$ cat src/rtl/mem_lsu.sv
// mem_lsu: pipeline memory stage - data bus access, load extension, misalignment traps.
// Defining LSU_BUS_TIMEOUT_EN adds the bus wait timeout counter and the FAULT state.
module mem_lsu #(
  parameter int WIDTH          = 32,
  parameter int TIMEOUT_CYCLES = 64
) (
  input  logic             clk,
  input  logic             rst_n,
  input  logic             ctrl_flush,
  input  logic             hold_i,
  input  logic             rd_we,
  input  logic [4:0]       rd_addr,
  input  logic [WIDTH-1:0] rd_wdata,
  input  logic             mem_re,
  input  logic             mem_we,
  input  logic [2:0]       mem_funct3,
  input  logic [WIDTH-1:0] mem_addr,
  input  logic [WIDTH-1:0] mem_wdata,
  input  logic             csr_we,
  input  logic [11:0]      csr_waddr,
  input  logic [WIDTH-1:0] csr_wdata,
  output logic             rd_we_o,
  output logic [4:0]       rd_addr_o,
  output logic [WIDTH-1:0] rd_wdata_o,
  output logic             csr_we_o,
  output logic [11:0]      csr_waddr_o,
  output logic [WIDTH-1:0] csr_wdata_o,
  output logic             stall_req,
  output logic             dbus_req,
  output logic             dbus_we,
  output logic [WIDTH-1:0] dbus_addr,
  output logic [3:0]       dbus_be,
  output logic [WIDTH-1:0] dbus_wdata,
  input  logic             dbus_gnt,
  input  logic             dbus_rvalid,
  input  logic [WIDTH-1:0] dbus_rdata,
  output logic             exc_valid,
  output logic [3:0]       exc_cause,
  output logic [WIDTH-1:0] exc_tval,
  output logic [2:0]       state_dbg
);

  if (WIDTH != 32 || TIMEOUT_CYCLES < 1) begin : g_bad_cfg
    $error("mem_lsu: WIDTH must be 32 and TIMEOUT_CYCLES at least 1");
  end

  typedef enum logic [2:0] {
    S_IDLE   = 3'd0,
    S_REQ    = 3'd1,
    S_WAIT_R = 3'd2,
    S_DONE   = 3'd3,
    S_DRAIN  = 3'd4
`ifdef LSU_BUS_TIMEOUT_EN
    , S_FAULT = 3'd5
`endif
  } state_e;

  localparam logic [1:0] SZ_B = 2'd0;
  localparam logic [1:0] SZ_H = 2'd1;
  localparam logic [1:0] SZ_W = 2'd2;

  state_e           state, state_next;
  logic             active;
  logic             capture;
  logic [WIDTH-1:0] load_q;
  logic             is_load, is_store, access, misaligned;
  logic [1:0]       size, lane;
  logic [7:0]       rbyte;
  logic [15:0]      rhalf;
  logic [WIDTH-1:0] load_ext, wdata_calc;
  logic [3:0]       be_calc;
  logic             timeout;

  assign is_load    = mem_re;
  assign is_store   = mem_we & ~mem_re;
  assign access     = mem_re | mem_we;
  assign lane       = mem_addr[1:0];
  assign size       = (mem_funct3[1:0] == 2'b00) ? SZ_B :
                      (mem_funct3[1:0] == 2'b01) ? SZ_H : SZ_W;
  assign misaligned = access & (((size == SZ_H) & mem_addr[0]) |
                                ((size == SZ_W) & (mem_addr[1:0] != 2'b00)));

  assign rbyte = dbus_rdata[{lane, 3'b000} +: 8];
  assign rhalf = mem_addr[1] ? dbus_rdata[31:16] : dbus_rdata[15:0];

  // Unused funct3 codes (011, 110, 111) fall through to a full word.
  always_comb begin
    case (mem_funct3)
      3'b000:  load_ext = {{24{rbyte[7]}}, rbyte};
      3'b001:  load_ext = {{16{rhalf[15]}}, rhalf};
      3'b100:  load_ext = {24'd0, rbyte};
      3'b101:  load_ext = {16'd0, rhalf};
      default: load_ext = dbus_rdata;
    endcase
  end

  always_comb begin
    case (size)
      SZ_B: begin
        be_calc    = 4'b0001 << lane;
        wdata_calc = {4{mem_wdata[7:0]}};
      end
      SZ_H: begin
        be_calc    = 4'b0011 << {mem_addr[1], 1'b0};
        wdata_calc = {2{mem_wdata[15:0]}};
      end
      default: begin
        be_calc    = 4'b1111;
        wdata_calc = mem_wdata;
      end
    endcase
  end

  // Outputs stay at zero until the first clock edge after reset release.
  always_ff @(posedge clk or negedge rst_n) begin
    if (!rst_n) begin
      state  <= S_IDLE;
      active <= 1'b0;
      load_q <= '0;
    end else begin
      state  <= state_next;
      active <= 1'b1;
      if (capture) load_q <= load_ext;
    end
  end

`ifdef LSU_BUS_TIMEOUT_EN
  localparam int TW = $clog2(TIMEOUT_CYCLES + 1);
  logic [TW-1:0] to_cnt;
  logic          fault_from_wait;

  assign timeout = ((state == S_REQ) || (state == S_WAIT_R)) &&
                   (to_cnt == TW'(TIMEOUT_CYCLES - 1));

  always_ff @(posedge clk or negedge rst_n) begin
    if (!rst_n) begin
      to_cnt          <= '0;
      fault_from_wait <= 1'b0;
    end else begin
      if (state_next != state) to_cnt <= '0;
      else if ((state == S_REQ) || (state == S_WAIT_R)) to_cnt <= to_cnt + 1'b1;
      if (state_next == S_FAULT) fault_from_wait <= (state == S_WAIT_R);
    end
  end
`else
  assign timeout = 1'b0;
`endif

  // Bus handshake: dbus_req rises with the address/be/wdata and holds them until
  // dbus_gnt is seen high on a clock edge; a granted load returns exactly one
  // dbus_rvalid later. The request is withdrawn before grant only on ctrl_flush.
  always_comb begin
    state_next  = state;
    capture     = 1'b0;
    stall_req   = 1'b0;
    dbus_req    = 1'b0;
    rd_we_o     = 1'b0;
    rd_addr_o   = '0;
    rd_wdata_o  = '0;
    csr_we_o    = 1'b0;
    csr_waddr_o = '0;
    csr_wdata_o = '0;
    exc_valid   = 1'b0;
    exc_cause   = 4'd0;
    exc_tval    = '0;
    if (active) begin
      rd_addr_o   = rd_addr;
      rd_wdata_o  = rd_wdata;
      csr_waddr_o = csr_waddr;
      csr_wdata_o = csr_wdata;
      case (state)
        S_IDLE: begin
          if (ctrl_flush) begin
            state_next = S_IDLE;
          end else if (!access) begin
            rd_we_o  = rd_we;
            csr_we_o = csr_we;
          end else if (misaligned) begin
            exc_valid = 1'b1;
            exc_cause = is_load ? 4'd4 : 4'd6;
            exc_tval  = mem_addr;
          end else begin
            dbus_req  = 1'b1;
            stall_req = 1'b1;
            if (dbus_gnt) state_next = is_load ? S_WAIT_R : S_DONE;
            else          state_next = S_REQ;
          end
        end
        S_REQ: begin
          dbus_req  = 1'b1;
          stall_req = 1'b1;
          if (dbus_gnt) begin
            if (is_load) state_next = ctrl_flush ? S_DRAIN : S_WAIT_R;
            else         state_next = ctrl_flush ? S_IDLE : S_DONE;
          end else if (ctrl_flush) begin
            state_next = S_IDLE;
          end else if (timeout) begin
`ifdef LSU_BUS_TIMEOUT_EN
            state_next = S_FAULT;
`endif
          end
        end
        S_WAIT_R: begin
          stall_req = 1'b1;
          if (ctrl_flush) begin
            state_next = dbus_rvalid ? S_IDLE : S_DRAIN;
          end else if (dbus_rvalid) begin
            capture    = 1'b1;
            state_next = S_DONE;
          end else if (timeout) begin
`ifdef LSU_BUS_TIMEOUT_EN
            state_next = S_FAULT;
`endif
          end
        end
        S_DONE: begin
          rd_we_o  = rd_we;
          csr_we_o = csr_we;
          if (is_load) rd_wdata_o = load_q;
          if (ctrl_flush || !hold_i) state_next = S_IDLE;
        end
        S_DRAIN: begin
          if (access) begin
            stall_req = 1'b1;
          end else begin
            rd_we_o  = rd_we;
            csr_we_o = csr_we;
          end
          if (dbus_rvalid) state_next = S_IDLE;
        end
`ifdef LSU_BUS_TIMEOUT_EN
        S_FAULT: begin
          exc_valid  = 1'b1;
          exc_cause  = is_load ? 4'd5 : 4'd7;
          exc_tval   = mem_addr;
          state_next = fault_from_wait ? S_DRAIN : S_IDLE;
        end
`endif
        default: state_next = S_IDLE;
      endcase
    end
  end

  assign dbus_we    = dbus_req & is_store;
  assign dbus_addr  = dbus_req ? {mem_addr[WIDTH-1:2], 2'b00} : '0;
  assign dbus_be    = dbus_req ? be_calc : 4'd0;
  assign dbus_wdata = dbus_we ? wdata_calc : '0;
  assign state_dbg  = state;

endmodule

$ cat config.mk
export PLATFORM = asap7
export DESIGN_NAME = mem_lsu
export DESIGN_NICKNAME = d
export VERILOG_FILES = /design/src/rtl/mem_lsu.sv
export SDC_FILE = /design/constraint.sdc
export NUM_CORES = 1
export LEC_CHECK = 0
export ABC_AREA = 1
export BUFFER_PORTS_ARGS = -buffer_cell BUFx2_ASAP7_75t_R
export CAP_MARGIN = 10
export CORE_UTILIZATION = 48
export CORNER = BC
export CTS_CLUSTER_SIZE = 30
export DETAILED_ROUTE_END_ITERATION = 8
export GPL_TIMING_DRIVEN = 1
export PLACE_DENSITY_LB_ADDON = 0.05
export REMOVE_ABC_BUFFERS = 1
export SYNTH_ARGS = -nofsm -noshare
export SYNTH_HDL_FRONTEND = slang
export SYNTH_SLANG_ARGS = --single-unit
$ cat constraint.sdc
# times in ps, capacitances in fF
create_clock -name clk -period 663 [get_ports clk]
set_input_delay 165.75 -clock clk [delete_from_list [all_inputs] [get_ports clk]]
set_output_delay 165.75 -clock clk [all_outputs]
set_load 2 [all_outputs]
$ cat asap7_excerpts/config.mk
# Excerpt of asap7/config.mk
# A value set with ?= is a default, which the design's own settings replace.
export DONT_USE_CELLS          = *x1p*_ASAP7* *xp*_ASAP7*
export DONT_USE_CELLS          += SDF* ICG*
export MIN_ROUTING_LAYER       ?= M2
export MIN_CLK_ROUTING_LAYER   ?= M4
export MAX_ROUTING_LAYER       ?= M7
$ cat asap7_excerpts/tech.lef
# Excerpt of asap7/lef/asap7_tech_1x_201209.lef
LAYER M2
  TYPE ROUTING ;
  DIRECTION HORIZONTAL ;
  WIDTH 0.018 ;
  PITCH 0.045 0.036 ;
END M2
LAYER M3
  TYPE ROUTING ;
  DIRECTION VERTICAL ;
  PITCH 0.036 ;
  WIDTH 0.018 ;
END M3
LAYER M4
  TYPE ROUTING ;
  DIRECTION HORIZONTAL ;
  PITCH 0.048 ;
  WIDTH 0.024 ;
END M4
LAYER M5
  TYPE ROUTING ;
  DIRECTION VERTICAL ;
  PITCH 0.048 ;
  WIDTH 0.024 ;
END M5
LAYER M6
  TYPE ROUTING ;
  DIRECTION HORIZONTAL ;
  PITCH 0.064 ;
  WIDTH 0.032 ;
END M6
LAYER M7
  TYPE ROUTING ;
  DIRECTION VERTICAL ;
  PITCH 0.064 ;
  WIDTH 0.032 ;
  TYPE ROUTING ;
  DIRECTION VERTICAL ;
END M7
# Excerpt of asap7/lef/asap7sc7p5t_28_R_1x_220121a.lef
SITE asap7sc7p5t
  CLASS CORE ;
  SIZE 0.054 BY 0.270 ;
END asap7sc7p5t
$ cat asap7_excerpts/setRC.tcl
# Excerpt of asap7/setRC.tcl
# Resistance in kohm and capacitance in fF, per um of wire. Final timing uses extracted values instead.
set_layer_rc -layer M2 -resistance 4.62311E-02 -capacitance 1.84542E-01
set_layer_rc -layer M3 -resistance 3.63251E-02 -capacitance 1.53955E-01
set_layer_rc -layer M4 -resistance 2.03083E-02 -capacitance 1.89434E-01
set_layer_rc -layer M5 -resistance 1.93005E-02 -capacitance 1.71593E-01
set_layer_rc -layer M6 -resistance 1.18619E-02 -capacitance 1.76146E-01
set_layer_rc -layer M7 -resistance 1.25311E-02 -capacitance 1.47030E-01
set_wire_rc -signal -resistance 3.23151E-02 -capacitance 1.73323E-01
set_wire_rc -clock -resistance 5.13971E-02 -capacitance 1.44549E-01
$ cat asap7_excerpts/cells.lib
/* Excerpt of the cell library that the flow read, with its values unchanged. Cells: for some kinds
   of gate, the type with the most total area after synthesis (run 1). Some cells of the worst setup
   path after synthesis (run 1) are included. Some of that path's arcs have their delay table, in
   full. Of an arc's conditions, only those that set its delay on the path are kept. The other
   tables are samples, cut to their first index points. Units and nominal conditions, the same in
   each file, are given once. Everything else is left out. */
/* asap7/lib/NLDM/asap7sc7p5t_AO_RVT_FF_nldm_211120.lib.gz */
library (asap7sc7p5t_AO_RVT_FF_nldm_211120) {
  delay_model : table_lookup;
  capacitive_load_unit (1,ff);
  leakage_power_unit : "1pW";
  time_unit : "1ps";
  voltage_unit : "1V";
  nom_temperature : 0;
  nom_voltage : 0.77;
  operating_conditions (PVT_0P77V_0C) {
    process : 1;
    temperature : 0;
    voltage : 0.77;
  }
  cell (AOI21x1_ASAP7_75t_R) {
    area : 0.11664;
    leakage_power () {
      value : 80.7926;
    }
    pin (Y) {
      direction : output;
      function : "(!A1 * !B) + (!A2 * !B)";
      max_capacitance : 23.04;
    }
    pin (A1) {
      direction : input;
      capacitance : 1.23979;
      rise_capacitance : 1.22328;
      fall_capacitance : 1.23979;
    }
    pin (A2) {
      direction : input;
      capacitance : 1.08977;
      rise_capacitance : 1.08884;
      fall_capacitance : 1.08977;
    }
    pin (B) {
      direction : input;
      capacitance : 1.24162;
      rise_capacitance : 1.24162;
      fall_capacitance : 1.23913;
    }
  }
}
/* asap7/lib/NLDM/asap7sc7p5t_OA_RVT_FF_nldm_211120.lib.gz */
library (asap7sc7p5t_OA_RVT_FF_nldm_211120) {
  lu_table_template (delay_template_7x7_x1) {
    variable_1 : input_net_transition;
    variable_2 : total_output_net_capacitance;
  }
  cell (OA211x2_ASAP7_75t_R) {
    area : 0.11664;
    leakage_power () {
      value : 109.87;
    }
    pin (Y) {
      direction : output;
      function : "(A1 * B * C) + (A2 * B * C)";
      max_capacitance : 92.16;
    }
    pin (A1) {
      direction : input;
      capacitance : 0.541166;
      rise_capacitance : 0.536639;
      fall_capacitance : 0.541166;
    }
    pin (A2) {
      direction : input;
      capacitance : 0.570419;
      rise_capacitance : 0.570067;
      fall_capacitance : 0.570419;
    }
    pin (B) {
      direction : input;
      capacitance : 0.437017;
      rise_capacitance : 0.437017;
      fall_capacitance : 0.430291;
    }
    pin (C) {
      direction : input;
      capacitance : 0.447261;
      rise_capacitance : 0.447261;
      fall_capacitance : 0.439142;
    }
  }
  cell (OAI21x1_ASAP7_75t_R) {
    area : 0.11664;
    pin (Y) {
      direction : output;
      function : "(!A1 * !A2) + (!B)";
      max_capacitance : 46.08;
      timing () {
        related_pin : "B";
        timing_sense : negative_unate;
        timing_type : combinational;
        when : "(!A1 * A2)";
        cell_fall (delay_template_7x7_x1) {
          index_1 ("5, 10, 20, 40, 80, 160, 320");
          index_2 ("0.72, 1.44, 2.88, 5.76, 11.52, 23.04, 46.08");
          values ( \
            "6.41503, 7.94793, 10.8912, 16.7177, 28.2227, 51.147, 97.0031", \
            "7.78411, 9.36725, 12.2977, 18.1639, 29.6751, 52.5956, 98.4508", \
            "9.66994, 11.7389, 15.2334, 21.1872, 32.652, 55.5896, 101.466", \
            "12.1052, 14.8063, 19.3571, 26.8192, 38.8282, 61.7045, 107.501", \
            "15.1958, 18.5703, 24.6103, 34.2527, 49.8587, 74.4561, 119.809", \
            "19.0765, 23.6156, 31.3625, 44.044, 64.2325, 95.8091, 145.462", \
            "23.9002, 29.6323, 39.6863, 56.1053, 82.5741, 124.173, 187.561" \
          );
        }
      }
    }
    pin (A1) {
      direction : input;
      capacitance : 1.23921;
      rise_capacitance : 1.23921;
      fall_capacitance : 1.22492;
    }
    pin (A2) {
      direction : input;
      capacitance : 1.07892;
      rise_capacitance : 1.07761;
      fall_capacitance : 1.07892;
    }
    pin (B) {
      direction : input;
      capacitance : 1.37889;
      rise_capacitance : 1.37827;
      fall_capacitance : 1.37889;
    }
  }
}
/* asap7/lib/NLDM/asap7sc7p5t_SIMPLE_RVT_FF_nldm_211120.lib.gz */
library (asap7sc7p5t_SIMPLE_RVT_FF_nldm_250407) {
  lu_table_template (delay_template_7x7) {
    variable_1 : input_net_transition;
    variable_2 : total_output_net_capacitance;
  }
  cell (AND2x2_ASAP7_75t_R) {
    area : 0.08748;
    cell_leakage_power : 91.3895;
    leakage_power () {
      value : 91.3895;
    }
    pin (Y) {
      direction : output;
      function : "(A * B)";
      max_capacitance : 92.16;
    }
    pin (A) {
      direction : input;
      capacitance : 0.565527;
      rise_capacitance : 0.565527;
      fall_capacitance : 0.554236;
    }
    pin (B) {
      direction : input;
      capacitance : 0.577011;
      rise_capacitance : 0.576139;
      fall_capacitance : 0.577011;
    }
  }
  cell (NAND2x2_ASAP7_75t_R) {
    area : 0.1458;
    pin (Y) {
      direction : output;
      function : "(!A) + (!B)";
      max_capacitance : 92.16;
      timing () {
        related_pin : "B";
        timing_sense : negative_unate;
        timing_type : combinational;
        cell_fall (delay_template_7x7) {
          index_1 ("5, 10, 20, 40, 80, 160, 320");
          index_2 ("1.44, 2.88, 5.76, 11.52, 23.04, 46.08, 92.16");
          values ( \
            "5.19586, 6.74077, 9.7204, 15.5943, 27.2733, 50.5912, 97.2108", \
            "6.33679, 8.18775, 11.2237, 17.1119, 28.8092, 52.1383, 98.758", \
            "7.66387, 10.1078, 13.9841, 20.1783, 31.9038, 55.2383, 101.869", \
            "9.16517, 12.4305, 17.5801, 25.558, 38.0818, 61.4642, 108.167", \
            "10.6479, 14.888, 21.7986, 32.4248, 48.6971, 73.8867, 120.57", \
            "11.4928, 17.1735, 26.2761, 40.5253, 62.1803, 94.8745, 145.462", \
            "10.3385, 17.9382, 30.049, 48.7805, 77.8976, 121.511, 187.362" \
          );
        }
      }
    }
    pin (A) {
      direction : input;
      capacitance : 2.09909;
      rise_capacitance : 2.09909;
      fall_capacitance : 2.03619;
    }
    pin (B) {
      direction : input;
      capacitance : 2.22176;
      rise_capacitance : 2.21795;
      fall_capacitance : 2.22176;
    }
  }
  cell (NOR2x1_ASAP7_75t_R) {
    area : 0.08748;
    cell_leakage_power : 45.8729;
    leakage_power () {
      value : 45.8729;
    }
    pin (Y) {
      direction : output;
      function : "(!A * !B)";
      max_capacitance : 46.08;
    }
    pin (A) {
      direction : input;
      capacitance : 1.08944;
      rise_capacitance : 1.05275;
      fall_capacitance : 1.08944;
    }
    pin (B) {
      direction : input;
      capacitance : 1.10419;
      rise_capacitance : 1.10419;
      fall_capacitance : 1.10223;
    }
  }
}
/* asap7/lib/NLDM/asap7sc7p5t_SEQ_RVT_FF_nldm_220123.lib */
library (asap7sc7p5t_SEQ_RVT_FF_nldm_220123) {
  power_lut_template (passive_power_template_7x1) {
    variable_1 : input_transition_time;
  }
  cell (DFFASRHQNx1_ASAP7_75t_R) {
    area : 0.37908;
    leakage_power () {
      value : 190.671;
    }
    pin (QN) {
      direction : output;
      function : "IQN";
      max_capacitance : 46.08;
    }
    pin (CLK) {
      direction : input;
      capacitance : 0.503152;
      rise_capacitance : 0.503152;
      fall_capacitance : 0.502958;
      internal_power () {
        when : "(!D * !RESETN * !SETN * !QN)";
        rise_power (passive_power_template_7x1) {
          index_1 ("5, 10, 20");
          values ( \
            "0.3345, 0.32966, 0.324972" \
          );
        }
      }
    }
    pin (D) {
      direction : input;
      capacitance : 0.623429;
      rise_capacitance : 0.623429;
      fall_capacitance : 0.620511;
    }
    pin (RESETN) {
      direction : input;
      capacitance : 0.802909;
      rise_capacitance : 0.802909;
      fall_capacitance : 0.800303;
    }
    pin (SETN) {
      direction : input;
      capacitance : 1.16446;
      rise_capacitance : 1.16211;
      fall_capacitance : 1.16446;
    }
    ff (IQN,IQNN) {
      clear : "!SETN";
      clocked_on : "CLK";
      next_state : "!D";
      preset : "!RESETN";
    }
  }
}
; ---- Word-level counts from Yosys, hierarchy flattened
; Index checks and enable logic that the tools add are counted.
[word_totals]
regBits = 36
input_bits = 190
output_inout_bits = 194
word_cells = 106
[op_classes]
n_eq_ne = 16
shifts = 3
n_mux = 67
bitwise = 8
reduce_logical = 9
[op_table]
columns = operator, n
row1 = 2-to-1 mux 32 bit, 11
row2 = case mux 32 bit (4 select lines), 1
row3 = case mux 32 bit (2 select lines), 1
row4 = 2-to-1 mux 3 bit, 17
row5 = indexed part select 32 x 6 -> 8 bit, 1
row6 = 2-to-1 mux 1 bit, 22
row7 = 2-to-1 mux 16 bit, 1
row8 = case mux 3 bit (5 select lines), 1
row9 = 2-to-1 mux 12 bit, 1
row10 = != test 3 bit (second input constant), 4
row11 = 2-to-1 mux 2 bit, 5
row12 = equality test 3 bit (second input constant), 3
row13 = case mux 1 bit (3 select lines), 3
row14 = case mux 4 bit (2 select lines), 1
row15 = AND reduction 7 bit, 1
row16 = equality test 3 x 1 -> 1 bit (second input constant), 2
row17 = equality test 3 x 2 -> 1 bit (second input constant), 2
row18 = zero test 3 bit, 2
row19 = AND 1 bit, 5
row20 = 2-to-1 mux 5 bit, 1
row21 = equality test 2 x 1 -> 1 bit (second input constant), 2
row22 = zero test 2 bit, 2
row23 = 2-to-1 mux 4 bit, 1
row24 = != test 2 bit (second input constant), 2
row25 = 10 further kinds, 11

; ---- Longest topological paths before layout
; Gate-level depths: netlist (run 1).
[logic_depth]
word_depth = 14
mapped_depth = 10
depth_no_buf = 8

; ---- Least setup slack after synthesis (run 1)
; No wires, ideal clock.
[synth_timing]
path_type = input to output
from = input port mem_re
to = output port dbus_wdata[13]
t_arrival_ps = 310.2
t_required_ps = 497.2
setup_slack_ps = 187.0
path_stages = 9
n_path_buf = 2
cell_sequence = BUFx3 -> OR2x2 -> OAI21x1 -> OAI21x1 -> NAND2x2 -> NOR2x2 -> INVx4 -> BUFx12f -> NOR2x2
[synth_via]
elab_chain_cells = 9
word_cells_on_any_way = 11
classes_between = mux: 6 / bitwise: 5
[synth_lines]
columns = item, line
row1 = from (decl), 14  ; input logic mem_re,
row2 = OR 1 bit, 76  ; assign access = mem_re | mem_we;
row3 = AND 1 bit, 80  ; assign misaligned = access & (((size == SZ_H) & mem_addr[0]) |
row4 = 2-to-1 mux 1 bit, 178  ; end else if (misaligned) begin
row5 = 2-to-1 mux 1 bit, 175  ; end else if (!access) begin
row6 = 2-to-1 mux 1 bit, 173  ; if (ctrl_flush) begin
row7 = case mux 1 bit (2 select lines), 171  ; case (state)
row8 = 2-to-1 mux 1 bit, 166  ; if (active) begin
row9 = AND 1 bit (*), 244  ; assign dbus_we = dbus_req & is_store;
row10 = 2-to-1 mux 32 bit (*), 247  ; assign dbus_wdata = dbus_we ? wdata_calc : '0;
row11 = to (decl), 33  ; output logic [WIDTH-1:0] dbus_wdata,
; Mark *: on every way between the ends. The rest lies on a longest branch, timed or not.

; ---- Worst setup path after layout (run 1)
[layout_timing]
from = input port mem_funct3[1]
to = output port dbus_wdata[9]
[layout_via]
elab_chain_cells = 14
word_cells_on_any_way = 19
classes_between = eq/ne: 3 / mux: 9 / bitwise: 5 / reduce/logical: 2
[layout_lines]
columns = item, line
row1 = from (decl), 16  ; input logic [2:0] mem_funct3,
row2 = equality test 2 x 1 -> 1 bit, 79  ; (mem_funct3[1:0] == 2'b01) ? SZ_H : SZ_W;
row3 = 2-to-1 mux 2 bit, 79
row4 = 2-to-1 mux 2 bit (*), 78  ; assign size = (mem_funct3[1:0] == 2'b00) ? SZ_B :
row5 = equality test 2 x 1 -> 1 bit or equality test 2 bit (tied branches), "80, 98, 81"
row6 = "AND 1 bit, on equally long branches", "80, 81"
row7 = OR 1 bit, 80
row8 = AND 1 bit, 80
row9 = 2-to-1 mux 1 bit, 178
row10 = 2-to-1 mux 1 bit, 175
row11 = 2-to-1 mux 1 bit, 173
row12 = case mux 1 bit (2 select lines), 171
row13 = 2-to-1 mux 1 bit, 166
row14 = AND 1 bit, 244
row15 = 2-to-1 mux 32 bit (*), 247
; Marks and branches as above.

; ---- Cells and area after synthesis (run 1), for the excerpt's cell types
[synth_cells_by_type]
columns = lib_cell, n, area_um2
row1 = DFFASRHQNx1, 36, 13.647
row2 = AND2x2, 118, 10.323
row3 = AOI21x1, 47, 5.482
row4 = OA211x2, 40, 4.666
row5 = NOR2x1, 51, 4.461
row6 = OAI21x1, 20, 2.333
row7 = NAND2x2, 3, 0.437
row8 = types not in the excerpt (25), 331, 28.431
row9 = total, 646, 69.780

; ---- Cell delays on the worst setup path before layout (run 1)
; No wires, ideal clock.
[synth_path_start]
path_type = input to output
input_arrival_ps = 165.8
[synth_arcs]
columns = lib_cell, arc, edge_in_out, input_transition_ps, fanout, load_cap_fF, cell_delay_ps, t_out_ps
row1 = BUFx3, A to Y, rise to rise, 0.0, 10, 7.51, 16.3, 182.0
row2 = OR2x2, A to Y, rise to rise, 18.0, 5, 4.49, 22.9, 204.9
row3 = OAI21x1, B to Y, rise to fall, 16.7, 2, 2.16, 12.6, 217.5
row4 = OAI21x1, A2 to Y, fall to rise, 16.3, 4, 3.95, 18.6, 236.2
row5 = NAND2x2, B to Y, rise to fall, 29.8, 3, 4.01, 13.0, 249.2
row6 = NOR2x2, B to Y, fall to rise, 17.1, 9, 7.25, 17.6, 266.7
row7 = INVx4, A to Y, rise to fall, 26.1, 7, 9.21, 13.7, 280.4
row8 = BUFx12f, A to Y, fall to fall, 17.2, 10, 22.22, 20.5, 300.9
row9 = NOR2x2, B to Y, fall to rise, 14.8, 1, 2.00, 9.3, 310.2
[synth_path_end]
t_arrival_ps = 310.2
t_required_ps = 497.3
setup_slack_ps = 187.0

==> impl_metrics.sql, run 1 <==
INSERT INTO impl_metrics (metric_group, metric, value, unit) VALUES
('drt', 'viasPerCell', '6.54', ''),
('drt', 'drt_drc_violations_left', '0', ''),
('pwr', 'share_comb_of_total_power', '62.3', '%'),
('place', 'hpwlAfterDp', '1960', 'um'),
('floorplan', 'die_area', '198', 'sq um'),
('cells_and_area', 'final_core_util', '69.2', '%'),
('pwr', 'worst_ir_drop_vdd', '1.50', 'mV'),
('clock_network', 'post_cts.repair.setup_buffers', '0', ''),
('sta', 'setup-tns-final', '0', 'ps'),
('cells_and_area', 'layout_commonest_cell', 'BUFx2_ASAP7_75t_R', ''),
('global_routing', 'sum_of_overflow_across_all_layers_after_global_routing', '0', ''),
('pwr', 'p_switching', '0.260', 'mW'),
('clock_network', 'cts_hold_repair.buffers', '0', ''),
('pwr', 'share_clk_of_total_power', '9.6', '%'),
('critical_path', 'cp_data_arrival_time', '425', 'ps'),
('logic_synthesis', 'synth_comb_area_leader', 'simple AND/OR/NAND/NOR gates', ''),
('place', 'finalWeightedCongestion', '0.606', ''),
('pwr', 'p_int', '0.326', 'mW'),
('floorplan', 'fp-row-count', '44', ''),
('critical_path', 'cp_data_required_time', '497', 'ps'),
('global_routing', 'grt.total_usage', '14.0', '%'),
('floorplan', 'floorplan.initialDensity', '49.0', '%'),
('clock_network', 'cts_tree', 'built', ''),
('critical_path', 'critical_path.n_buffers_inverters', '4', ''),
('drt', 'post_drt_wl_per_cell', '2.14', 'um'),
('drt', 'drt_iter0_drc', '233', ''),
('clock_network', 'post_cts.resized_instances', '0', ''),
('critical_path', 'worst_path_cell_trace', 'BUFx2 -> BUFx3 -> AOI21x1 -> OAI21x1 -> OAI21x1 -> NAND2x2 -> NOR2x2 -> INVx4 -> NOR2x1 -> BUFx2', ''),
('logic_synthesis', 'netlist_area', '69.8', 'sq um'),
('global_routing', 'global_route_wire_length_before_repair', '3520', 'um'),
('place', 'portBuffers', '379', ''),
('critical_path', 'critical_path.endpoint_type', 'output pin', ''),
('critical_path', 'max_stage_delay', '46', 'ps'),
('critical_path', 'worst_path_cell_with_the_longest_stage_delay', 'BUFx3_ASAP7_75t_R', ''),
('floorplan', 'die-width', '14.1', 'um'),
('logic_synthesis', 'synth.distinct_cells', '32', ''),
('sta', 'grt_setup_unrepaired', 'no', ''),
('drt', 'detailroute.via_count', '7260', ''),
('pwr', 'sequentialPowerShare', '28.1', '%'),
('sta', 'period_minus_slack', '591', 'ps'),
('drt', 'ant_nets', '0', ''),
('drt', 'drt_pre_antenna_iters', '4', ''),
('clock_network', 'cts.sink_count', '36', ''),
('clock_network', 'numCtsBuffers', '5', ''),
('drt', 'wl', '2370', 'um'),
('cells_and_area', 'layout.filler_cells', '884', ''),
('sta', 'drv_slew', '0', ''),
('logic_synthesis', 'synth_fa_ha_area_share', '0', '%'),
('critical_path', 'worst-r2r-setup-slack', '289', 'ps'),
('pwr', 'power.share.switching', '44.4', '%'),
('min_path', 'holdCritPathClass', 'flop to flop', ''),
('clock_network', 'cts.reportedPaths.clkPinSlew', '17', 'ps'),
('logic_synthesis', 'synth-seq-area-share', '19.6', '%'),
('cells_and_area', 'sequential_cell_area', '13.6', 'sq um'),
('cells_and_area', 'insertedDiodeCount', '0', ''),
('logic_synthesis', 'synth_xor_area_share', '0', '%'),
('logic_synthesis', 'synthSimpleGateAreaFrac', '37.3', '%'),
('cells_and_area', 'synthToLayoutAreaGrowth', '41.3', '%'),
('clock_network', 'clock_tree.buffer_depth', '2', ''),
('sta', 'worst_slew_pin_slew', '193', 'ps'),
('floorplan', 'die_h', '14.1', 'um'),
('pwr', 'p_per_area', '5940', 'nW/um^2'),
('critical_path', 'path_class', 'input pin to output pin', ''),
('sta', 'timing.final.crit_share', '89.1', '%'),
('floorplan', 'top_level_ports', '384', ''),
('critical_path', 'critPathMaxFanout', '47', ''),
('outcome', 'run_status', 'completed', ''),
('sta', 'setup_viol', '0', ''),
('sta', 'timing.fmax', '1.69', 'GHz'),
('logic_synthesis', 'synth_compound_area_share', '31.6', '%'),
('sta', 'max_slew_margin', '39.8', '%');
-- power groups by stage --
stage	sequential, mW	combinational, mW	clock [mW]
6_report	0.164	0.365	0.0565
5_1_grt	0.167	0.381	0.0593
3_5_place_dp	0.166	0.364	0
2_1_floorplan	0.164	0.261	0
4_1_cts	0.164	0.365	0.0568
3_3_place_gp	0.166	0.363	0
-- flip-flops by register name, indices dropped and copies added (netlist names) --
register and flops:
active 1, state_dbg 3, load_q 32
-- synth_stat cells --
master	number	area, sq um
AND2x2_ASAP7_75t_R	118	10.3
INVx1_ASAP7_75t_R	75	3.28
AO21x1_ASAP7_75t_R	51	4.46
NOR2x1_ASAP7_75t_R	51	4.46
AOI21x1_ASAP7_75t_R	47	5.48
BUFx2_ASAP7_75t_R	45	3.28
NAND2x1_ASAP7_75t_R	40	3.50
OA211x2_ASAP7_75t_R	40	4.67
DFFASRHQNx1_ASAP7_75t_R	36	13.6
AND3x1_ASAP7_75t_R	34	2.97
OA21x2_ASAP7_75t_R	23	2.35
OAI21x1_ASAP7_75t_R	20	2.33
NOR2x2_ASAP7_75t_R	13	1.90
AOI211x1_ASAP7_75t_R	10	1.75
BUFx3_ASAP7_75t_R	8	0.700
NAND3x1_ASAP7_75t_R	8	1.28
NOR3x1_ASAP7_75t_R	4	0.642
AOI22x1_ASAP7_75t_R	3	0.437
NAND2x2_ASAP7_75t_R	3	0.437
OAI22x1_ASAP7_75t_R	3	0.437
INVx2_ASAP7_75t_R	2	0.117
OR4x1_ASAP7_75t_R	2	0.204
AND4x1_ASAP7_75t_R	1	0.102
AND5x1_ASAP7_75t_R	1	0.117
AO22x1_ASAP7_75t_R	1	0.131
BUFx12f_ASAP7_75t_R	1	0.262
BUFx6f_ASAP7_75t_R	1	0.146
INVx4_ASAP7_75t_R	1	0.0875
INVx5_ASAP7_75t_R	1	0.102
OR2x2_ASAP7_75t_R	1	0.0875
TIEHIx1_ASAP7_75t_R	1	0.0437
TIELOx1_ASAP7_75t_R	1	0.0437
-- logic make-up after synthesis --
| logic type | after synthesis |
|---|---|
| other | 2 |
| and+or+nand+nor | 276 |
| AOI/OAI and AO/OA | 198 |
| DFF | 36 |
| buffers and inverters | 134 |
-- stage by stage --
step                      worst slack, ps  area, sq um  cells  hold WS (ps)  total power [mW]
after floorplan                       116         67.1    630          36.9             0.425
after global placement               91.6         97.7   1102          38.6             0.529
after detailed placement             88.7         97.7   1102          38.0             0.531
after CTS                            88.3         98.6   1110          38.6             0.586
after global routing                 62.3         98.6   1110          40.4             0.608
final                                72.0         98.6   1110          38.7             0.586
-- routing by layer --
| layer | track usage [%] | wire length, um |
|---|---|---|
| M4 | 6.88 | 360 |
| M5 | 6.38 | 199 |
| M7 | 0 | 0 |
| M3 | 27.1 | 1050 |
| M2 | 28.5 | 761 |
| M6 | 0 | 0 |
-- final cells by class --
type	instances	share of cell area, %
clock inverters	1	0.0887
tie cells	41	1.82
repair buffers	384	28.5
inverters	79	3.65
clock buffers	7	0.769
flip-flops and latches	36	13.8
well taps	88	2.60
multi-input cells	474	48.8
-- final timing paths --
kind,end,startpoint,cells after the start
min in group asynchronous,load_q[6]$_DFFE_PN0P_,rst_n,1
max reg2reg,load_q[1]$_DFFE_PN0P_,state_dbg[0]$_DFFE_PN0P_,7
min reg2reg,load_q[1]$_DFFE_PN0P_,load_q[1]$_DFFE_PN0P_,1
max,dbus_wdata[9],mem_funct3[1],10
min,load_q[1]$_DFFE_PN0P_,load_q[1]$_DFFE_PN0P_,1
max in group asynchronous,load_q[25]$_DFFE_PN0P_,rst_n,1
No activity file was read; power rests on OpenSTA's default activity.
==> run 2, diff against run 1 <==
CORE_UTILIZATION = 45   (was 48)
==> run 2 against run 1 <==
Against the previous run:
- power decreased by 2.7%
- sequential power about the same
- wire length decreased by 1.6%
- largest cell class unchanged
- largest power group unchanged
==> impl_metrics.sql, run 2 (synthesis gave the netlist of run 1 again) <==
INSERT INTO impl_metrics (metric_group, metric, value, unit) VALUES
('outcome', 'run_status', 'completed', ''),
('sta', 'timing.fmax', '1.76', 'GHz'),
('global_routing', 'global_route_wire_length_before_repair', '3510', 'um'),
('clock_network', 'cts.sink_count', '36', ''),
('cells_and_area', 'final_nets', '1212', ''),
('floorplan', 'die-width', '14.5', 'um'),
('critical_path', 'critical_path.endpoint_type', 'output pin', ''),
('critical_path', 'worst-r2r-setup-slack', '271', 'ps'),
('critical_path', 'launch_point_of_the_worst_reg_to_reg_path', 'state_dbg[0]$_DFFE_PN0P_', ''),
('cells_and_area', 'largest_register_ffs', '32', ''),
('floorplan', 'placeableCoreArea', '151', 'sq um'),
('critical_path', 'cp_data_required_time', '497', 'ps'),
('clock_network', 'cts.root.buffer_cell', 'BUFx4_ASAP7_75t_R', ''),
('critical_path', 'crit_path_start', 'mem_funct3[1]', ''),
('clock_network', 'cts_tree', 'built', ''),
('clock_network', 'cts_htree_levels', '2', ''),
('pwr', 'worst_ir_drop_vdd', '1.49', 'mV'),
('drt', 'dr_wl_m4', '335', 'um'),
('cells_and_area', 'layout.filler_cells', '949', ''),
('critical_path', 'max_stage_delay', '77', 'ps'),
('job', 'timing.max_cap.violations', '0', ''),
('drt', 'wl', '2340', 'um'),
('sta', 'max_slew_margin', '37.0', '%'),
('global_routing', 'grt_busiest_layer', 'M2', ''),
('sta', 'setup_viol', '0', ''),
('sta', 'setup-tns-final', '0', 'ps'),
('sta', 'drv_slew', '0', ''),
('drt', 'wl_m2', '787', 'um'),
('sta', 'worst_slew_pin_slew', '202', 'ps'),
('critical_path', 'worst_path_cell_trace', 'BUFx2 -> NOR2x2 -> INVx1 -> OAI21x1 -> INVx1 -> AND4x1 -> AND2x2 -> BUFx2', ''),
('sta', 'fin_worst_skew', '2.14', 'ps'),
('critical_path', 'start_kind', 'input pin', ''),
('clock_network', 'post_cts.resized_instances', '0', ''),
('pwr', 'power.share.switching', '44.5', '%'),
('cells_and_area', 'multi_input_area', '48.1', 'sq um'),
('clock_network', 'post_cts.repair.setup_buffers', '0', ''),
('clock_network', 'clock_tree.buffer_depth', '2', ''),
('drt', 'drt_pre_antenna_iters', '4', ''),
('global_routing', 'grt.m3_usage', '24.7', '%'),
('sta', 'grt_setup_unrepaired', 'no', ''),
('clock_network', 'numCtsBuffers', '5', ''),
('clock_network', 'worstSkewPairLatency', '40', 'ps'),
('floorplan', 'fp-row-count', '45', ''),
('place', 'pre_cts_ws', '100', 'ps'),
('sta', 'period_minus_slack', '569', 'ps'),
('global_routing', 'maximum_number_of_pins_on_one_net_before_global_route_repair', '90', ''),
('critical_path', 'worstSetupEndpoint', 'exc_tval[24]', ''),
('place', 'finalWeightedCongestion', '0.664', ''),
('critical_path', 'worst-r2r-cell-count', '7', ''),
('floorplan', 'die_h', '14.5', 'um'),
('drt', 'm3_length', '1020', 'um'),
('sta', 'timing.final.crit_share', '85.9', '%'),
('drt', 'viasPerCell', '6.43', ''),
('drt', 'drt_drc_violations_left', '0', ''),
('global_routing', 'sum_of_overflow_across_all_layers_after_global_routing', '0', ''),
('place', 'portBuffers', '379', ''),
('critical_path', 'critPathMaxFanout', '34', ''),
('pwr', 'sequentialPowerShare', '28.8', '%'),
('critical_path', 'path_class', 'input pin to output pin', ''),
('clock_network', 'cts.reportedPaths.clkPinSlew', '15', 'ps'),
('drt', 'detailroute.via_count', '7134', ''),
('cells_and_area', 'insertedDiodeCount', '0', ''),
('critical_path', 'cp_data_arrival_time', '404', 'ps'),
('floorplan', 'floorplan.initialDensity', '46.2', '%'),
('pwr', 'p_per_area', '5790', 'nW/um^2'),
('floorplan', 'die_area', '209', 'sq um'),
('drt', 'post_drt_wl_per_cell', '2.10', 'um'),
('min_path', 'holdCritPathClass', 'flop to flop', ''),
('cells_and_area', 'sequential_cell_area', '13.6', 'sq um'),
('cells_and_area', 'layout_commonest_cell', 'BUFx2_ASAP7_75t_R', ''),
('drt', 'ant_nets', '0', ''),
('global_routing', 'grt.m2_usage', '26.7', '%'),
('cells_and_area', 'largest_register', 'load_q', ''),
('floorplan', 'top_level_ports', '384', ''),
('critical_path', 'worst_path_cell_with_the_longest_stage_delay', 'AND4x1_ASAP7_75t_R', ''),
('pwr', 'share_clk_of_total_power', '7.4', '%'),
('pwr', 'p_switching', '0.253', 'mW'),
('clock_network', 'cts_hold_repair.buffers', '0', ''),
('cells_and_area', 'final_layout_size_suffix_gt1_share', '58.1', '%'),
('cells_and_area', 'final_cell_mix', 'BUFx2_ASAP7_75t_R, AND2x2_ASAP7_75t_R, INVx1_ASAP7_75t_R', ''),
('global_routing', 'number_of_global_route_vias_before_repair', '6469', ''),
('drt', 'drt_iter0_drc', '205', ''),
('global_routing', 'grt.total_usage', '13.0', '%'),
('cells_and_area', 'synthToLayoutAreaGrowth', '41.0', '%'),
('pwr', 'share_comb_of_total_power', '63.7', '%'),
('cells_and_area', 'final_core_util', '65.2', '%'),
('pwr', 'standby_leakage_power', '56.9', 'nW'),
('pwr', 'p_int', '0.317', 'mW'),
('sta', 'final-hold-violation-count', '0', ''),
('critical_path', 'timing.rr.end', 'load_q[10]$_DFFE_PN0P_', ''),
('sta', 'final.setup.worst_slack', '93.6', 'ps'),
('place', 'hpwlAfterDp', '1920', 'um'),
('global_routing', 'fraction_of_m4_tracks_used_by_global_routing', '6.92', '%');
run 2: cell type report:
cell class / instances / area share (%)
multi-input combinational: 474 / 48.9
timing repair buffer: 385 / 28.6
sequential: 36 / 13.9
inverter: 79 / 3.66
tap: 90 / 2.67
tie: 41 / 1.82
clock buffer: 5 / 0.519
run 2: critical path: cells and delay by family:
kind	cells	cell delay [ps]
AOI/OAI and AO/OA	1	15
buffers and inverters	4	71
and+or+nand+nor	3	135
run 2: power by group through the flow:
stage | Clock (mW) | Sequential, mW | Combinational [mW]
floorplan | 0 | 0.164 | 0.261
global placement | 0 | 0.166 | 0.362
detailed placement | 0 | 0.166 | 0.363
CTS | 0.0427 | 0.164 | 0.364
global route | 0.0451 | 0.167 | 0.380
finish | 0.0424 | 0.164 | 0.363
run 2: worst min-delay path by stage:
stage	from	endpoint	depth (start not counted)
after floorplan	load_q[1]$_DFFE_PN0P_	load_q[1]$_DFFE_PN0P_	1
after global placement	load_q[7]$_DFFE_PN0P_	load_q[7]$_DFFE_PN0P_	1
after detailed placement	load_q[7]$_DFFE_PN0P_	load_q[7]$_DFFE_PN0P_	1
after CTS	load_q[7]$_DFFE_PN0P_	load_q[7]$_DFFE_PN0P_	1
after global routing	load_q[7]$_DFFE_PN0P_	load_q[7]$_DFFE_PN0P_	1
final	load_q[6]$_DFFE_PN0P_	load_q[6]$_DFFE_PN0P_	1
run 2: per-layer routing:
metal,vias to the layer above,part of all wire [%]
M1,2819,-
M2,3502,34
M3,597,44
M4,214,14
M5,2,8.2
M6,0,0
M7,-,0
run 2: stage by stage:
stage               hold WS [ps]  instance area [sq um]  std cells  power, mW
floorplan                   36.9                   67.1        630      0.425
global placement            38.1                   97.9       1105      0.528
detailed placement          38.3                   97.9       1105      0.529
CTS                         38.6                   98.4       1110      0.571
global route                39.0                   98.4       1110      0.592
finish                      39.3                   98.4       1110      0.570
==> run 3, diff against run 2 <==
CORE_UTILIZATION = 41   (was 45)
clock period = 610 ps   (was 663 ps; I/O delays follow)
==> run 3 against run 2 <==
Against the previous run:
- clock-buffer cell count up 2
- flip-flop and latch count unchanged
- clock power up 51%
- worst setup slack worse by 43 ps
- utilization down 6.4 points
- register-to-register slack worse by 42 ps
- global-route usage down 0.98 points
- worst hold slack worse by 0.97 ps
- critical path depth up 2
- clock skew up 0.47 ps
- largest power group unchanged
==> impl_metrics.sql, run 3 (synthesis gave the netlist of run 1 again) <==
INSERT INTO impl_metrics (metric_group, metric, value, unit) VALUES
('clock_network', 'clock_tree.buffer_depth', '2', ''),
('sta', 'timing.fmax', '1.79', 'GHz'),
('sta', 'drv_slew', '0', ''),
('cells_and_area', 'finish.cell_count_without_fillers', '1120', ''),
('critical_path', 'worst-r2r-setup-slack', '229', 'ps'),
('cells_and_area', 'final_cell_mix', 'BUFx2_ASAP7_75t_R, AND2x2_ASAP7_75t_R, INVx1_ASAP7_75t_R', ''),
('clock_network', 'cts.sink_count', '36', ''),
('critical_path', 'crit_path_start', 'mem_funct3[1]', ''),
('min_path', 'worst_min_delay_path_startpoint', 'load_q[1]$_DFFE_PN0P_', ''),
('place', 'dp.cells', '1113', ''),
('floorplan', 'die-width', '15.0', 'um'),
('cells_and_area', 'insertedDiodeCount', '0', ''),
('place', 'hpwlAfterDp', '1950', 'um'),
('sta', 'max_slew_margin', '38.8', '%'),
('clock_network', 'cts_htree_levels', '2', ''),
('global_routing', 'grt.total_usage', '12.1', '%'),
('drt', 'drt_pre_antenna_iters', '4', ''),
('cells_and_area', 'stdcell_area', '99.2', 'sq um'),
('critical_path', 'critPathMaxFanout', '47', ''),
('floorplan', 'die_h', '15.0', 'um'),
('clock_network', 'cts_tree', 'built', ''),
('sta', 'final.hold.worst_slack', '38.3', 'ps'),
('pwr', 'worst_ir_drop_vdd', '1.81', 'mV'),
('cells_and_area', 'largest_register_ffs', '32', ''),
('clock_network', 'cts_hold_repair.buffers', '0', ''),
('critical_path', 'start_kind', 'input pin', ''),
('sta', 'setup_viol', '0', ''),
('drt', 'detailroute.via_count', '6971', ''),
('cells_and_area', 'largest_register', 'load_q', ''),
('sta', 'setup-tns-final', '0', 'ps'),
('global_routing', 'number_of_global_route_vias_before_repair', '6575', ''),
('place', 'portBuffers', '379', ''),
('sta', 'worst_slew_pin_slew', '196', 'ps'),
('cells_and_area', 'final_nets', '1214', ''),
('sta', 'final-hold-violation-count', '0', ''),
('floorplan', 'top_level_ports', '384', ''),
('sta', 'fin_worst_skew', '2.61', 'ps'),
('pwr', 'p_per_area', '6440', 'nW/um^2'),
('clock_network', 'post_cts.repair.setup_buffers', '0', ''),
('min_path', 'holdCritPathClass', 'flop to flop', ''),
('cells_and_area', 'final_layout_size_suffix_gt1_share', '58.3', '%'),
('clock_network', 'worstSkewPairLatency', '41', 'ps'),
('drt', 'drt_drc_violations_left', '0', ''),
('place', 'finalWeightedCongestion', '0.611', ''),
('sta', 'grt_setup_unrepaired', 'no', ''),
('critical_path', 'worstSetupEndpoint', 'dbus_wdata[9]', ''),
('clock_network', 'cts.root.buffer_cell', 'BUFx4_ASAP7_75t_R', ''),
('critical_path', 'launch_point_of_the_worst_reg_to_reg_path', 'state_dbg[0]$_DFFE_PN0P_', ''),
('critical_path', 'cp_data_required_time', '458', 'ps'),
('outcome', 'run_status', 'completed', ''),
('clock_network', 'cts.reportedPaths.clkPinSlew', '16', 'ps'),
('clock_network', 'numCtsBuffers', '5', ''),
('floorplan', 'fp-row-count', '48', ''),
('critical_path', 'timing.rr.end', 'load_q[1]$_DFFE_PN0P_', ''),
('drt', 'viasPerCell', '6.22', ''),
('place', 'placed_instance_area', '98.3', 'sq um'),
('critical_path', 'critical_path.endpoint_type', 'output pin', ''),
('global_routing', 'global_route_wire_length_before_repair', '3530', 'um'),
('global_routing', 'maximum_number_of_pins_on_one_net_before_global_route_repair', '95', ''),
('cells_and_area', 'layout.filler_cells', '1043', ''),
('pwr', 'standby_leakage_power', '57.5', 'nW'),
('critical_path', 'cp_data_arrival_time', '407', 'ps'),
('floorplan', 'die_area', '226', 'sq um'),
('drt', 'wl', '2350', 'um'),
('sta', 'timing.final.crit_share', '91.7', '%'),
('drt', 'drt_iter0_drc', '129', ''),
('drt', 'post_drt_wl_per_cell', '2.10', 'um'),
('job', 'timing.max_cap.violations', '0', ''),
('sta', 'period_minus_slack', '559', 'ps'),
('global_routing', 'sum_of_overflow_across_all_layers_after_global_routing', '0', ''),
('drt', 'ant_nets', '0', ''),
('cells_and_area', 'layout_commonest_cell', 'BUFx2_ASAP7_75t_R', ''),
('floorplan', 'placeableCoreArea', '169', 'sq um'),
('critical_path', 'worst-r2r-cell-count', '7', ''),
('cells_and_area', 'synthToLayoutAreaGrowth', '42.1', '%'),
('floorplan', 'floorplan.initialDensity', '41.4', '%'),
('clock_network', 'post_cts.resized_instances', '0', ''),
('critical_path', 'path_class', 'input pin to output pin', '');
==> run 3: changes by cell type in the layout (fill, tap and decap cells not counted) <==
cell	change
BUFx8_ASAP7_75t_R	+2
BUFx3_ASAP7_75t_R	+1
BUFx6f_ASAP7_75t_R	+1
==> run 3: stage by stage <==
| stage | setup slack [ps] | util (%) | power [mW] |
|---|---|---|---|
| final | 50.7 | 58.8 | 0.639 |
| after global routing | 43.1 | 58.8 | 0.663 |
| after CTS | 60.9 | 58.8 | 0.640 |
| after detailed placement | 61.4 | 58.3 | 0.577 |
| after global placement | 65.6 | 58.3 | 0.577 |
| after floorplan | 83.8 | - | 0.462 |
==> run 3: layer usage <==
layer	wire (um)	share of wire [%]	track usage, %
M2	792	34	24.6
M4	369	16	7.62
M7	0	0	0
M5	170	7.2	4.82
M3	1020	43	22.4
M6	0	0	0
==> run 3: final cells by class <==
| class | instances | area [sq um] | share of cell area [%] |
|---|---|---|---|
| timing repair buffer | 387 | 28.4 | 28.6 |
| tap | 96 | 2.80 | 2.82 |
| multi-input combinational | 474 | 48.1 | 48.5 |
| clock buffer | 7 | 0.860 | 0.868 |
| sequential | 36 | 13.6 | 13.8 |
| inverter | 79 | 3.60 | 3.63 |
| tie | 41 | 1.79 | 1.81 |
==> run 3: worst max-delay path, cell delays in order <==
cell	delay [ps]
BUFx2_ASAP7_75t_R	15
BUFx3_ASAP7_75t_R	52
AOI21x1_ASAP7_75t_R	19
OAI21x1_ASAP7_75t_R	16
OAI21x1_ASAP7_75t_R	15
NAND2x2_ASAP7_75t_R	15
NOR2x2_ASAP7_75t_R	27
INVx4_ASAP7_75t_R	32
NOR2x1_ASAP7_75t_R	13
BUFx2_ASAP7_75t_R	18
==> run 3: how the worst min path moves through the flow <==
stage	end	slack [ps]	cells past startpoint
final	load_q[1]$_DFFE_PN0P_	38	1
after global routing	load_q[1]$_DFFE_PN0P_	40	1
after CTS	load_q[1]$_DFFE_PN0P_	38	1
after detailed placement	load_q[1]$_DFFE_PN0P_	38	1
after global placement	load_q[1]$_DFFE_PN0P_	38	1
after floorplan	load_q[1]$_DFFE_PN0P_	37	1
==> run 3: power breakdown <==
part	internal, mW	total (mW)	switching (mW)	leakage [nW]
clock	0.0343	0.0642	0.0299	0.685
sequential	0.152	0.178	0.0259	4.20
combinational	0.172	0.396	0.225	52.6
total	0.358	0.639	0.280	57.5
